==> config.mk <==
export PLATFORM = ihp-sg13g2
export DESIGN_NAME = serial_frame_tx
export DESIGN_NICKNAME = d
export VERILOG_FILES = /design/src/rtl/serial_frame_tx.sv
export SDC_FILE = /design/constraint.sdc
export NUM_CORES = 1
export LEC_CHECK = 0
export BUFFER_PORTS_ARGS = -buffer_cell sg13g2_buf_2
export CAP_MARGIN = 20
export CELL_PAD_IN_SITES_DETAIL_PLACEMENT = 1
export CELL_PAD_IN_SITES_GLOBAL_PLACEMENT = 2
export CORE_ASPECT_RATIO = 1.25
export CORE_UTILIZATION = 40
export DETAILED_ROUTE_END_ITERATION = 10
export HOLD_SLACK_MARGIN = 0.15
export PLACE_DENSITY_LB_ADDON = 0.1
export SYNTH_ARGS = -nofsm -noshare
export SYNTH_HDL_FRONTEND = slang
export SYNTH_SLANG_ARGS = --single-unit
==> constraint.sdc <==
create_clock -name clk -period 2.7 [get_ports clk]
set_input_delay 0.405 -clock clk [delete_from_list [all_inputs] [get_ports clk]]
set_output_delay 0.405 -clock clk [all_outputs]
set_load 0.1 [all_outputs]
==> src/rtl/serial_frame_tx.sv <==
// Serial frame transmitter: on start, emits a sync pattern followed by a
// parallel data word (MSB first) on dout, one bit per clock. All outputs are
// registered; a start in the done cycle chains frames with no idle gap.
module serial_frame_tx #(
  parameter int unsigned        WIDTH      = 8,
  parameter int unsigned        PAT_LEN    = 4,
  parameter logic [PAT_LEN-1:0] PATTERN    = 4'b0110,
  parameter logic               IDLE_LEVEL = 1'b0
) (
  input  logic             clk,
  input  logic             reset,
  input  logic             start,
  input  logic [WIDTH-1:0] data,
  output logic             dout,
  output logic             dout_valid,
  output logic             busy,
  output logic             done
);

  localparam int unsigned FrameW = PAT_LEN + WIDTH;
  localparam int unsigned MaxLen = (PAT_LEN > WIDTH) ? PAT_LEN : WIDTH;
  localparam int unsigned CntW   = $clog2(MaxLen + 1);

  typedef enum logic [1:0] {
    StIdle,
    StSync,
    StData
  } state_e;

  state_e              state_q, state_d;
  logic [CntW-1:0]     cnt_q, cnt_d;
  logic [FrameW-1:0]   shift_q, shift_d;
  logic                dout_q, dout_d;
  logic                valid_q, valid_d;
  logic                busy_q, busy_d;
  logic                done_q, done_d;
  logic                accept;
  logic [FrameW-1:0]   load_frame;

  // Whole frame is loaded at once; the first bit goes straight to dout, so
  // the register keeps the remaining bits left-aligned.
  assign load_frame = {PATTERN, data};

  // Next-state logic: cnt_q holds the index of the bit currently on dout
  // within its phase, counting down to zero.
  always_comb begin
    state_d = state_q;
    cnt_d   = cnt_q;
    shift_d = shift_q;
    dout_d  = IDLE_LEVEL;
    valid_d = 1'b0;
    busy_d  = 1'b0;
    done_d  = 1'b0;
    accept  = 1'b0;

    unique case (state_q)
      StIdle: begin
        accept = start;
      end
      StSync: begin
        dout_d  = shift_q[FrameW-1];
        shift_d = shift_q << 1;
        valid_d = 1'b1;
        busy_d  = 1'b1;
        if (cnt_q == '0) begin
          state_d = StData;
          cnt_d   = CntW'(WIDTH - 1);
          done_d  = (WIDTH == 1);
        end else begin
          cnt_d = cnt_q - 1'b1;
        end
      end
      StData: begin
        if (cnt_q == '0) begin
          // Done cycle: either chain a new frame or fall back to idle.
          state_d = StIdle;
          cnt_d   = '0;
          accept  = start;
        end else begin
          dout_d  = shift_q[FrameW-1];
          shift_d = shift_q << 1;
          valid_d = 1'b1;
          busy_d  = 1'b1;
          cnt_d   = cnt_q - 1'b1;
          done_d  = (cnt_q == CntW'(1));
        end
      end
      default: begin
        state_d = StIdle;
      end
    endcase

    if (accept) begin
      state_d = StSync;
      cnt_d   = CntW'(PAT_LEN - 1);
      shift_d = load_frame << 1;
      dout_d  = PATTERN[PAT_LEN-1];
      valid_d = 1'b1;
      busy_d  = 1'b1;
      done_d  = 1'b0;
    end
  end

  // State and output registers; reset aborts any frame immediately.
  always_ff @(posedge clk or negedge reset) begin
    if (!reset) begin
      state_q <= StIdle;
      cnt_q   <= '0;
      shift_q <= '0;
      dout_q  <= IDLE_LEVEL;
      valid_q <= 1'b0;
      busy_q  <= 1'b0;
      done_q  <= 1'b0;
    end else begin
      state_q <= state_d;
      cnt_q   <= cnt_d;
      shift_q <= shift_d;
      dout_q  <= dout_d;
      valid_q <= valid_d;
      busy_q  <= busy_d;
      done_q  <= done_d;
    end
  end

  assign dout       = dout_q;
  assign dout_valid = valid_q;
  assign busy       = busy_q;
  assign done       = done_q;

endmodule

Yosys cells after proc, flatten, opt, wreduce, memory -nomap -nowiden

Index checks and enable logic that the tools add are counted.

Add/sub/neg operators: 1
Eq/ne operators: 7
Mux-type cells: 22
Reduce and logical (&&, ||, !) cells: 5

Operators with widths:

| operator                                                            | number |
|---|---|
| 12-bit 2-to-1 mux                                                   | 2 |
| 12-bit one-hot mux with 2 select lines                              | 1 |
| 4-bit 2-to-1 mux                                                    | 3 |
| 3-bit != test (second input constant)                               | 3 |
| 1-bit 2-to-1 mux                                                    | 8 |
| 4-bit one-hot mux with 2 select lines                               | 1 |
| 2-bit 2-to-1 mux                                                    | 3 |
| 1-bit one-hot mux with 2 select lines                               | 3 |
| 2-bit one-hot mux with 3 select lines                               | 1 |
| 4-bit by 1-bit == test with 1-bit output (second input constant)    | 1 |
| 4-bit zero test                                                     | 1 |
| 4-bit by 1-bit subtractor with 4-bit output (second input constant) | 1 |
| 3-bit AND reduction                                                 | 1 |
| 3-bit nonzero test                                                  | 1 |
| 2-bit by 1-bit == test with 1-bit output (second input constant)    | 1 |
| 2-bit == test (second input constant)                               | 1 |
| 2-bit zero test                                                     | 1 |
| 2-bit != test (second input constant)                               | 1 |
| 2-bit AND reduction                                                 | 1 |

Register bits: 21
Bits of input ports: 11
Output and inout bits: 4
Word-level logic and storage cells: 41

Depth between registers and ports, before layout

Gate-level depths: netlist of the first run.

Depth after elaboration: 5
Depth in mapped cells: 6
Mapped depth without buffers: 4

Worst setup path after synthesis of the first run

Ideal clock, no wire load.

Kind: reg-to-output
Start: register, netlist name busy
End: output dout_valid
Arrival: 860 ps
Data required time: 2295 ps
Path slack: 1435 ps
Cell stages (with the launch flop): 2
Cells stage by stage: dfrbpq_1 -> buf_1

RTL lines:

| what          | line | RTL |
|---|---|---|
| end, declared | 15   | `output logic dout_valid,` |

Worst setup path in the final report of the first run

Start: register state_q[0]
End: register shift_q[6]

Cells in the longest elaborated chain, start to end: 4

RTL lines:

| what                                                          | line | RTL |
|---|---|---|
| start, declared                                               | 30   | `state_e state_q, state_d;` |
| start signal, assigned                                        | 107  | `state_q <= StIdle;` |
| start signal, assigned                                        | 115  | `state_q <= state_d;` |
| 2-bit == test or 2-bit zero test (tied branches)              | 56   | `unique case (state_q)` |
| 1-bit one-hot mux with 2 select lines                         | 56   |  |
| 3-bit != test (no line) or 3-bit nonzero test (tied branches) | --   |  |
| 2-bit AND reduction (no line)                                 | --   |  |
| end signal, assigned                                          | 117  | `shift_q <= shift_d;` |
| end, declared                                                 | 32   | `logic [FrameW-1:0] shift_q, shift_d;` |

Several ways; a longest one is shown, not always the timed one.
A chain may end at the register's enable or synchronous reset.

==> results of run 1 <==
[cell type report]
| cell class | count | area [sq um] |
|---|---|---|
| timing repair buffer | 23 | 192.3 |
| fill | 359 | 2573 |
| inverter | 15 | 81.65 |
| sequential | 20 | 979.8 |
| clock buffer | 5 | 72.58 |
| multi-input combinational | 96 | 927.2 |
[registers in the layout, indices dropped and copies added, names as in the netlist]
signal	cells
cnt_q	4
state_q	2
shift_q	11
busy	1
done	1
dout	1
[power by group through the flow]
stage | clock [mW] | sequential, mW | combinational, mW
3_5_place_dp | 0 | 0.671 | 0.486
2_1_floorplan | 0 | 0.693 | 0.351
3_3_place_gp | 0 | 0.669 | 0.468
5_1_grt | 0.152 | 0.684 | 0.540
4_1_cts | 0.138 | 0.669 | 0.485
6_report | 0.133 | 0.667 | 0.484
[cells by family (layout without fill, tap and decap cells)]
kind of cell | after synthesis | in the layout | synth area share
compound gates | 45 | 45 | 0.2334
simple gates | 51 | 51 | 0.2117
buf+inv | 24 | 43 | 0.08450
flops | 20 | 20 | 0.4704
[worst paths after layout]
kind	start	endpoint	cells past startpoint
min in group asynchronous	reset	shift_q[6]$_DFFE_PN0P_	1
max in group asynchronous	reset	cnt_q[1]$_DFFE_PN0P_	2
max reg2reg	state_q[0]$_DFFE_PN0P_	shift_q[6]$_DFFE_PN0P_	5
min reg2reg	shift_q[11]$_DFFE_PN0P_	dout$_DFF_PN0_	2
min	shift_q[11]$_DFFE_PN0P_	dout$_DFF_PN0_	2
max	state_q[0]$_DFFE_PN0P_	shift_q[6]$_DFFE_PN0P_	5
[placed cells by master, fill, tap and decap left out, types with 3 or more instances in the layout]
| cell type | instances |
|---|---|
| o21ai_1 | 23 |
| buf_4 | 5 |
| nand2b_1 | 3 |
| nor3_1 | 3 |
| a21oi_1 | 6 |
| dfrbpq_1 | 20 |
| nor2_1 | 6 |
| nand2_1 | 20 |
| buf_1 | 9 |
| inv_1 | 15 |
| a221oi_1 | 13 |
| buf_2 | 14 |
| nor2b_1 | 10 |
[critical path, stage by stage (launching register included)]
cell	delay [ps]
dfrbpq_1	270
buf_1	200
nand2_1	230
and3_1	160
buf_1	150
a221oi_1	190
[through the flow]
stage / setup slack [ps] / hold slack (ps)
3_5_place_dp: 1300 / 284.3
4_1_cts: 1291 / 297.4
3_3_place_gp: 1417 / 275.5
2_1_floorplan: 1435 / 256.9
6_report: 1350 / 297.0
5_1_grt: 1196 / 317.5
[metal layers]
metal | part of all wire | global-route usage | vias up | wire length [um]
Metal1 | - | - | 541 | -
Metal2 | 0.55 | 0.1467 | 477 | 2373
Metal3 | 0.43 | 0.08805 | 14 | 1845
Metal4 | 0.016 | 0 | 0 | 69
Metal5 | 0 | 0 | - | 0
==> results.sh, run 1 <==
export IMPL_clkSinkCount=20
export IMPL_yosysWarnings=1
export IMPL_cap_violations=0
export IMPL_ys_types=23
export IMPL_num_io_pins=15
export IMPL_p_switching_uw=465.7
export IMPL_fin_nets=172
export IMPL_fin_crit_ps=1350
export IMPL_fmax_mhz=741.0
export IMPL_yosys_area_top_type_share=0.4704
export IMPL_skew_ps=4.102
export IMPL_power_mw=1.284
export IMPL_p_comb_frac=0.377
export IMPL_ctsLongestPathBuffers=2
export IMPL_hold_viol_final=0
export IMPL_h_tree_depth=2
export IMPL_synth_ff_type="dfrbpq_1"
export IMPL_status="complete, no violations"
export IMPL_final_core_util=0.4669
export IMPL_die_area_sq_um=11520
export IMPL_cts_hold_buffers=0
export IMPL_place_area_sq_um=2181
export IMPL_clkPwrFrac=0.104
export IMPL_vias=1032
export IMPL_cts_root_buf="buf_4"
export IMPL_post_dp_hpwl_um=3233
export IMPL_grt_overflow_total=0
export IMPL_swShare=0.3627
export IMPL_post_route_period_util=0.4998
export IMPL_place_inst=154
export IMPL_leakage_nw=152.0
export IMPL_port_buffers=14
export IMPL_crit_fanout=8
export IMPL_postCtsSetupBuffers=0
export IMPL_crit_arrival_ps=1390
export IMPL_final_cell_area_sq_um=2253
export IMPL_setup_worst_path_class="reg -> reg"
export IMPL_grt_use_total=0.05746
export IMPL_wl_per_cell_um=26.97
export IMPL_rsz0062_at_grt="false"
export IMPL_core_area_sq_um=4826
export IMPL_yosysMostFrequentCell="o21ai_1"
export IMPL_cts_tree="done"
export IMPL_worst_slew_pin_slew_ps=469.4
export IMPL_ant_nets=0
export IMPL_drive_gt1_frac=0.1384
export IMPL_synthCells=140
export IMPL_regToRegSetupSlack_ps=1350
export IMPL_cp_end_kind="flip-flop"
export IMPL_antenna_found_initial=0
export IMPL_grt_pass1_vias=1137
export IMPL_p_int_uw=818.1
export IMPL_final_cells=159
export IMPL_drt_initial_drc_count=60
export IMPL_die_w_um=99.55
export IMPL_yosysTopAreaCell="dfrbpq_1"
export IMPL_grt_max_degree=9
export IMPL_vias_per_cell=6.491
export IMPL_gp_congestion=0.4715
export IMPL_dr_pass1_iters=4
export IMPL_clkLatencyLatePin_ps=190
export IMPL_area_growth_synth_to_final_pct=8.188
export IMPL_syn_nets=151
export IMPL_tns_ps=0
export IMPL_core_rowCount=20
export IMPL_avgSynthCellArea_sq_um=14.88
export IMPL_finalSetupViolCount=0
export IMPL_cts_buffers_inserted=5
export IMPL_ir_worst_vdd_v=0.006511
export IMPL_seqPwrFrac=0.520
export IMPL_clkSlewWorstSetupHoldPaths_ps=40
export IMPL_drc=0
export IMPL_initial_core_util=0.4316
export IMPL_maxSlewHeadroom=0.8128
export IMPL_drv_fanout=0
export IMPL_n_antenna_cell=0
export IMPL_grt_pass1_wl_um=7286
export IMPL_cts_resized=0
export IMPL_power_density_nw_per_um2=569.8
export IMPL_ys_seq_elements=20
export IMPL_ys_seq_area_frac=0.4704
export IMPL_finalMaxSlewViolations=0
export IMPL_cp_data_required_time_ps=2740
export IMPL_syn_area_sq_um=2083
export IMPL_min_path_type="reg -> reg"
export IMPL_tap_cells=0
export IMPL_crit_path_start_kind="flip-flop"
export IMPL_ys_top_cells_by_count="o21ai_1 (23), dfrbpq_1 (20), nand2_1 (20), inv_1 (15), a221oi_1 (13)"
export IMPL_synth_top_cells_by_area="dfrbpq_1 (47%), o21ai_1 (10%), a221oi_1 (9.1%)"
export IMPL_die_h_um=115.7
export IMPL_wirelength_um=4289
(Power assumes the default switching activity.)
==> inputs of run 2 (changes only) <==
--- a/config.mk
+++ b/config.mk
@@ -10,7 +10,7 @@
 export CELL_PAD_IN_SITES_DETAIL_PLACEMENT = 1
 export CELL_PAD_IN_SITES_GLOBAL_PLACEMENT = 2
 export CORE_ASPECT_RATIO = 1.25
-export CORE_UTILIZATION = 40
+export CORE_UTILIZATION = 37
 export DETAILED_ROUTE_END_ITERATION = 10
 export HOLD_SLACK_MARGIN = 0.15
 export PLACE_DENSITY_LB_ADDON = 0.1
==> constraint.sdc (replaced) <==
create_clock -name clk -period 1.4 [get_ports clk]
set_input_delay 0.21 -clock clk [delete_from_list [all_inputs] [get_ports clk]]
set_output_delay 0.21 -clock clk [all_outputs]
set_load 0.1 [all_outputs]
==> run 2 against run 1 <==
Net effect: clock skew decreased by 1.1 ps; first-iteration DRC count decreased by 17%; die area increased by 5.4%; critical path depth increased by 1; largest power group unchanged; core utilization decreased by 3.3 points; register-to-register slack got worse by 1100 ps; combinational power increased by 100%; hold slack got worse by 67 ps; worst setup slack got worse by 1100 ps; via count increased by 4.3%; highest routed layer unchanged; sequential power increased by 92%.
==> results.sh, run 2 (synthesis results as in run 1) <==
export IMPL_status="complete, no violations"
export IMPL_hold_viol_final=0
export IMPL_fin_nets=178
export IMPL_ctsLongestPathBuffers=2
export IMPL_power_mw=2.501
export IMPL_gp_congestion=0.4767
export IMPL_drt_initial_drc_count=50
export IMPL_clkSlewWorstSetupHoldPaths_ps=40
export IMPL_cts_hold_buffers=0
export IMPL_die_w_um=102.1
export IMPL_core_rowCount=21
export IMPL_finalSetupViolCount=0
export IMPL_cp_end_kind="flip-flop"
export IMPL_path_depth=6
export IMPL_final_cell_mix="o21ai_1 (23), nand2_1 (20), dfrbpq_1 (20)"
export IMPL_ir_worst_vdd_v=0.01025
export IMPL_power_density_nw_per_um2=1088
export IMPL_die_area_sq_um=12140
export IMPL_cap_violations=0
export IMPL_drv_fanout=0
export IMPL_min_path_type="in -> reg"
export IMPL_cts_resized=0
export IMPL_area_growth_synth_to_final_pct=10.37
export IMPL_hold_slack_ps=229.7
export IMPL_slowest_delay_ps=250
export IMPL_largest_reg_flops=11
export IMPL_maxSlewHeadroom=0.9041
export IMPL_grt_overflow_total=0
export IMPL_crit_fanout=7
export IMPL_n_antenna_cell=0
export IMPL_cp_cell_sequence="inv_1 > nand2_1 > buf_1 > buf_1 > o21ai_1 > a221oi_1"
export IMPL_vias_per_cell=6.521
export IMPL_crit_path_start_kind="flip-flop"
export IMPL_drc=0
export IMPL_grt_max_degree=9
export IMPL_final_cell_area_sq_um=2299
export IMPL_worst_slew_pin_slew_ps=240.5
export IMPL_fmax_mhz=853.2
export IMPL_postCtsSetupBuffers=0
export IMPL_rsz0062_at_grt="false"
export IMPL_clkSinkCount=20
export IMPL_fin_crit_ps=1172
export IMPL_h_tree_depth=2
export IMPL_finalMaxSlewViolations=0
export IMPL_final_common_cell="o21ai_1"
export IMPL_crit_arrival_ps=1220
export IMPL_hold_depth=2
export IMPL_tns_ps=0
export IMPL_core_area_sq_um=5296
export IMPL_cp_data_required_time_ps=1450
export IMPL_dr_pass1_iters=4
export IMPL_reg2reg_depth=6
export IMPL_port_buffers=14
export IMPL_wl_per_cell_um=25.64
export IMPL_grt_pass1_wl_um=6861
export IMPL_skew_ps=3.028
export IMPL_cts_tree="done"
export IMPL_crit_top_cell="buf_1"
export IMPL_vias=1076
export IMPL_initial_core_util=0.3933
export IMPL_post_route_period_util=0.8372
export IMPL_biggestRegsByFlops="shift_q x11, cnt_q x4, state_q x2"
export IMPL_leakage_nw=177.6
export IMPL_place_area_sq_um=2226
export IMPL_wirelength_um=4230
export IMPL_top_register="shift_q"
export IMPL_num_io_pins=15
export IMPL_antenna_found_initial=0
export IMPL_critical_path_top_delay_family="buffers and inverters"
export IMPL_clkLatencyLatePin_ps=190
export IMPL_ant_nets=0
export IMPL_cts_root_buf="buf_4"
export IMPL_grt_pass1_vias=1102
export IMPL_drive_gt1_frac=0.1394
export IMPL_grt_use_total=0.05240
export IMPL_cp_slowest_cell="dfrbpq_1"
export IMPL_path_buf_inv=3
export IMPL_tap_cells=0
export IMPL_setup_worst_path_class="reg -> reg"
export IMPL_die_h_um=118.9
export IMPL_post_dp_hpwl_um=3324
export IMPL_cts_buffers_inserted=5
## run 2: cell types whose count changed in the layout (fill, tap and decap cells not counted), sizes merged
cell,delta
buf,+6
## run 2: per-layer routing
metal,routed length [um],global-route usage,vias to the layer above
Metal5,0,0,-
Metal4,91,0.0008227,0
Metal3,1744,0.07581,29
Metal2,2393,0.1432,492
Metal1,-,-,555
## run 2: path summary, 6_finish.rpt
kind / startpoint / to / slack [ps]
max: state_q[1]$_DFFE_PN0P_ / shift_q[7]$_DFFE_PN0P_ / 230
min: start / cnt_q[3]$_DFFE_PN0P_ / 230
max reg2reg: state_q[1]$_DFFE_PN0P_ / shift_q[7]$_DFFE_PN0P_ / 230
min reg2reg: shift_q[11]$_DFFE_PN0P_ / dout$_DFF_PN0_ / 300
max in group asynchronous: reset / shift_q[10]$_DFFE_PN0P_ / 860
min in group asynchronous: reset / busy$_DFF_PN0_ / 240
## run 2: layout make-up
cell class              count  area, sq um
repair buffers             29        237.7
flip-flops and latches     20        979.8
fillers                   396         2997
multi-input cells          96        927.2
clock buffers               5        72.58
inverters                  15        81.65
## run 2: report_power, final
part | switching [mW] | internal [mW]
Sequential | 0.147 | 1.13
Clock | 0.119 | 0.131
Combinational | 0.630 | 0.341
Total | 0.896 | 1.60
## run 2: per-stage QoR
stage	utilization	cells	setup WS [ps]
floorplan	-	140	329.8
global placement	0.4203	160	286.9
detailed placement	0.4203	160	247.8
CTS	0.4341	165	239.1
global route	0.4341	165	80.66
finish	0.4341	165	227.9
## run 2: worst register-to-register path, stage delays in order, from the launching register on
cell and delay [ps]:
dfrbpq_1 250, inv_1 120, nand2_1 80, buf_1 180
buf_1 210, o21ai_1 100, a221oi_1 90
==> inputs of run 3 (changes only) <==
--- a/config.mk
+++ b/config.mk
@@ -10,7 +10,7 @@
 export CELL_PAD_IN_SITES_DETAIL_PLACEMENT = 1
 export CELL_PAD_IN_SITES_GLOBAL_PLACEMENT = 2
 export CORE_ASPECT_RATIO = 1.25
-export CORE_UTILIZATION = 37
+export CORE_UTILIZATION = 33
 export DETAILED_ROUTE_END_ITERATION = 10
 export HOLD_SLACK_MARGIN = 0.15
 export PLACE_DENSITY_LB_ADDON = 0.1
==> constraint.sdc (replaced) <==
create_clock -name clk -period 1 [get_ports clk]
set_input_delay 0.15 -clock clk [delete_from_list [all_inputs] [get_ports clk]]
set_output_delay 0.15 -clock clk [all_outputs]
set_load 0.1 [all_outputs]
==> run 3 against run 2 <==
Net effect: power rose by 55%; design area rose by 9.2%; critical path depth did not move; flip-flop and latch count stayed put; worst setup slack lost 190 ps; maximum frequency grew 21%; final cell count rose by 9.1%; die area up 8.2%; largest power group unchanged; combinational power increased by 80%.
==> results.sh, run 3 (synthesis results as in run 1) <==
export IMPL_ant_nets=0
export IMPL_p_switching_mw=1.357
export IMPL_num_io_pins=15
export IMPL_crit_arrival_ps=1020
export IMPL_grt_pass1_vias=1196
export IMPL_die_area_sq_um=13130
export IMPL_hold_viol_final=0
export IMPL_swShare=0.3497
export IMPL_cap_violations=0
export IMPL_wirelength_um=4765
export IMPL_n_antenna_cell=0
export IMPL_port_buffers=14
export IMPL_clkLatencyLatePin_ps=190
export IMPL_clkSlewWorstSetupHoldPaths_ps=40
export IMPL_worst_slew_pin_slew_ps=232.3
export IMPL_cp_slowest_cell="or4_1"
export IMPL_die_w_um=106.1
export IMPL_cts_root_buf="buf_4"
export IMPL_ctsLongestPathBuffers=2
export IMPL_fin_ws_ps=34.81
export IMPL_final_cells=180
export IMPL_critical_path_top_delay_family="simple AND/OR/NAND/NOR gates"
export IMPL_biggestRegsByFlops="shift_q x11, cnt_q x4, state_q x2"
export IMPL_fin_crit_ps=965.2
export IMPL_p_int_mw=2.522
export IMPL_gp_congestion=0.4588
export IMPL_top_register="shift_q"
export IMPL_largest_reg_flops=11
export IMPL_finalMaxSlewViolations=0
export IMPL_fin_nets=193
export IMPL_clkPwrFrac=0.093
export IMPL_post_route_period_util=0.9652
export IMPL_power_mw=3.879
export IMPL_cts_hold_buffers=0
export IMPL_drc=0
export IMPL_grt_max_degree=9
export IMPL_pre_cts_ws_ps=-17.80
export IMPL_final_core_util=0.4091
export IMPL_seqPwrFrac=0.455
export IMPL_final_cell_mix="o21ai_1 (23), buf_2 (21), nand2_1 (20)"
export IMPL_tns_ps=0
export IMPL_fmax_mhz=1036
export IMPL_cp_cell_sequence="or4_1 > buf_1 > nand2b_2 > and3_2 > buf_8 > a221oi_1"
export IMPL_rsz0062_at_grt="true"
export IMPL_crit_path_start_kind="flip-flop"
export IMPL_core_rowCount=23
export IMPL_drv_fanout=0
export IMPL_drive_gt1_frac=0.2222
export IMPL_cts_buffers_inserted=5
export IMPL_min_path_type="in -> async"
export IMPL_die_h_um=123.8
export IMPL_antenna_found_initial=0
export IMPL_status="complete, no violations"
export IMPL_power_density_nw_per_um2=1546
export IMPL_post_dp_hpwl_um=3544
export IMPL_finalSetupViolCount=0
export IMPL_cp_end_kind="flip-flop"
export IMPL_multi_input_area_sq_um=938.0
export IMPL_grt_overflow_total=0
export IMPL_p_comb_frac=0.451
export IMPL_path_buf_inv=2
export IMPL_grt_use_total=0.05365
export IMPL_place_inst=170
export IMPL_vias_per_cell=6.183
export IMPL_slowest_delay_ps=210
export IMPL_maxSlewHeadroom=0.9073
export IMPL_num_fill_cells=460
export IMPL_tap_cells=0
export IMPL_clkSinkCount=20
export IMPL_skew_ps=4.544
export IMPL_seqCellArea_sq_um=987.0
export IMPL_vias=1113
export IMPL_initial_core_util=0.3395
export IMPL_cp_data_required_time_ps=1060
export IMPL_area_growth_synth_to_final_pct=20.47
export IMPL_setup_worst_path_class="reg -> reg"
export IMPL_core_area_sq_um=6134
export IMPL_cts_tree="done"
export IMPL_leakage_nw=219.1
export IMPL_final_common_cell="o21ai_1"
export IMPL_grt_pass1_wl_um=7632
export IMPL_dr_pass1_iters=4
export IMPL_crit_fanout=8
export IMPL_ir_worst_vdd_v=0.01278
export IMPL_wl_per_cell_um=26.47
export IMPL_h_tree_depth=2
export IMPL_drt_initial_drc_count=82
[run 3: changes by cell type in the layout (fill, tap and decap cells not counted), sizes merged]
cell  before  now
buf       34   49
[run 3: what timing repair did]
item | in CTS | in global routing
gates cloned | 0 | 0
pin swaps | 1 | 8
endpoints found under the setup margin | 3 | 13
setup buffers | 1 | 4
gates resized for setup | 1 | 15
[run 3: path summary, 6_finish.rpt]
check | start | to | slack [ps] | depth (start not counted)
setup / recovery | cnt_q[0]$_DFFE_PN0P_ | shift_q[2]$_DFFE_PN0P_ | 30 | 6
hold / removal | reset | busy$_DFF_PN0_ | 180 | 1
setup reg to reg | cnt_q[0]$_DFFE_PN0P_ | shift_q[2]$_DFFE_PN0P_ | 30 | 6
hold reg to reg | shift_q[11]$_DFFE_PN0P_ | dout$_DFF_PN0_ | 290 | 2
max in group asynchronous | reset | cnt_q[3]$_DFFE_PN0P_ | 520 | 2
min in group clk | data[0] | shift_q[1]$_DFFE_PN0P_ | 210 | 3
[run 3: layout make-up]
type / instances / share of cell area
multi-input cells: 96 / 0.3738
flip-flops and latches: 20 / 0.3933
repair buffers: 44 / 0.1714
inverters: 15 / 0.03254
clock buffers: 5 / 0.02892
[run 3: stage by stage]
| stage | cell area, sq um | hold WS [ps] |
|---|---|---|
| 6_report | 2509 | 177.6 |
| 5_1_grt | 2509 | 168.3 |
| 4_1_cts | 2419 | 172.1 |
| 3_5_place_dp | 2335 | 278.8 |
| 3_3_place_gp | 2335 | 281.1 |
| 2_1_floorplan | 2085 | 247.0 |
[run 3: power by group through the flow]
stage	sequential, mW	clock, mW	combinational [mW]
2_1_floorplan	1.87	0	0.952
4_1_cts	1.76	0.377	1.62
6_report	1.77	0.361	1.75
3_3_place_gp	1.75	0	1.56
5_1_grt	1.80	0.416	1.95
3_5_place_dp	1.77	0	1.59
[run 3: per-layer routing]
layer / up-vias / GRT usage / wire (um)
Metal1: 584 / - / -
Metal2: 515 / 0.1393 / 2695
Metal3: 14 / 0.08105 / 1997
Metal4: 0 / 0 / 72
Metal5: - / 0 / 0
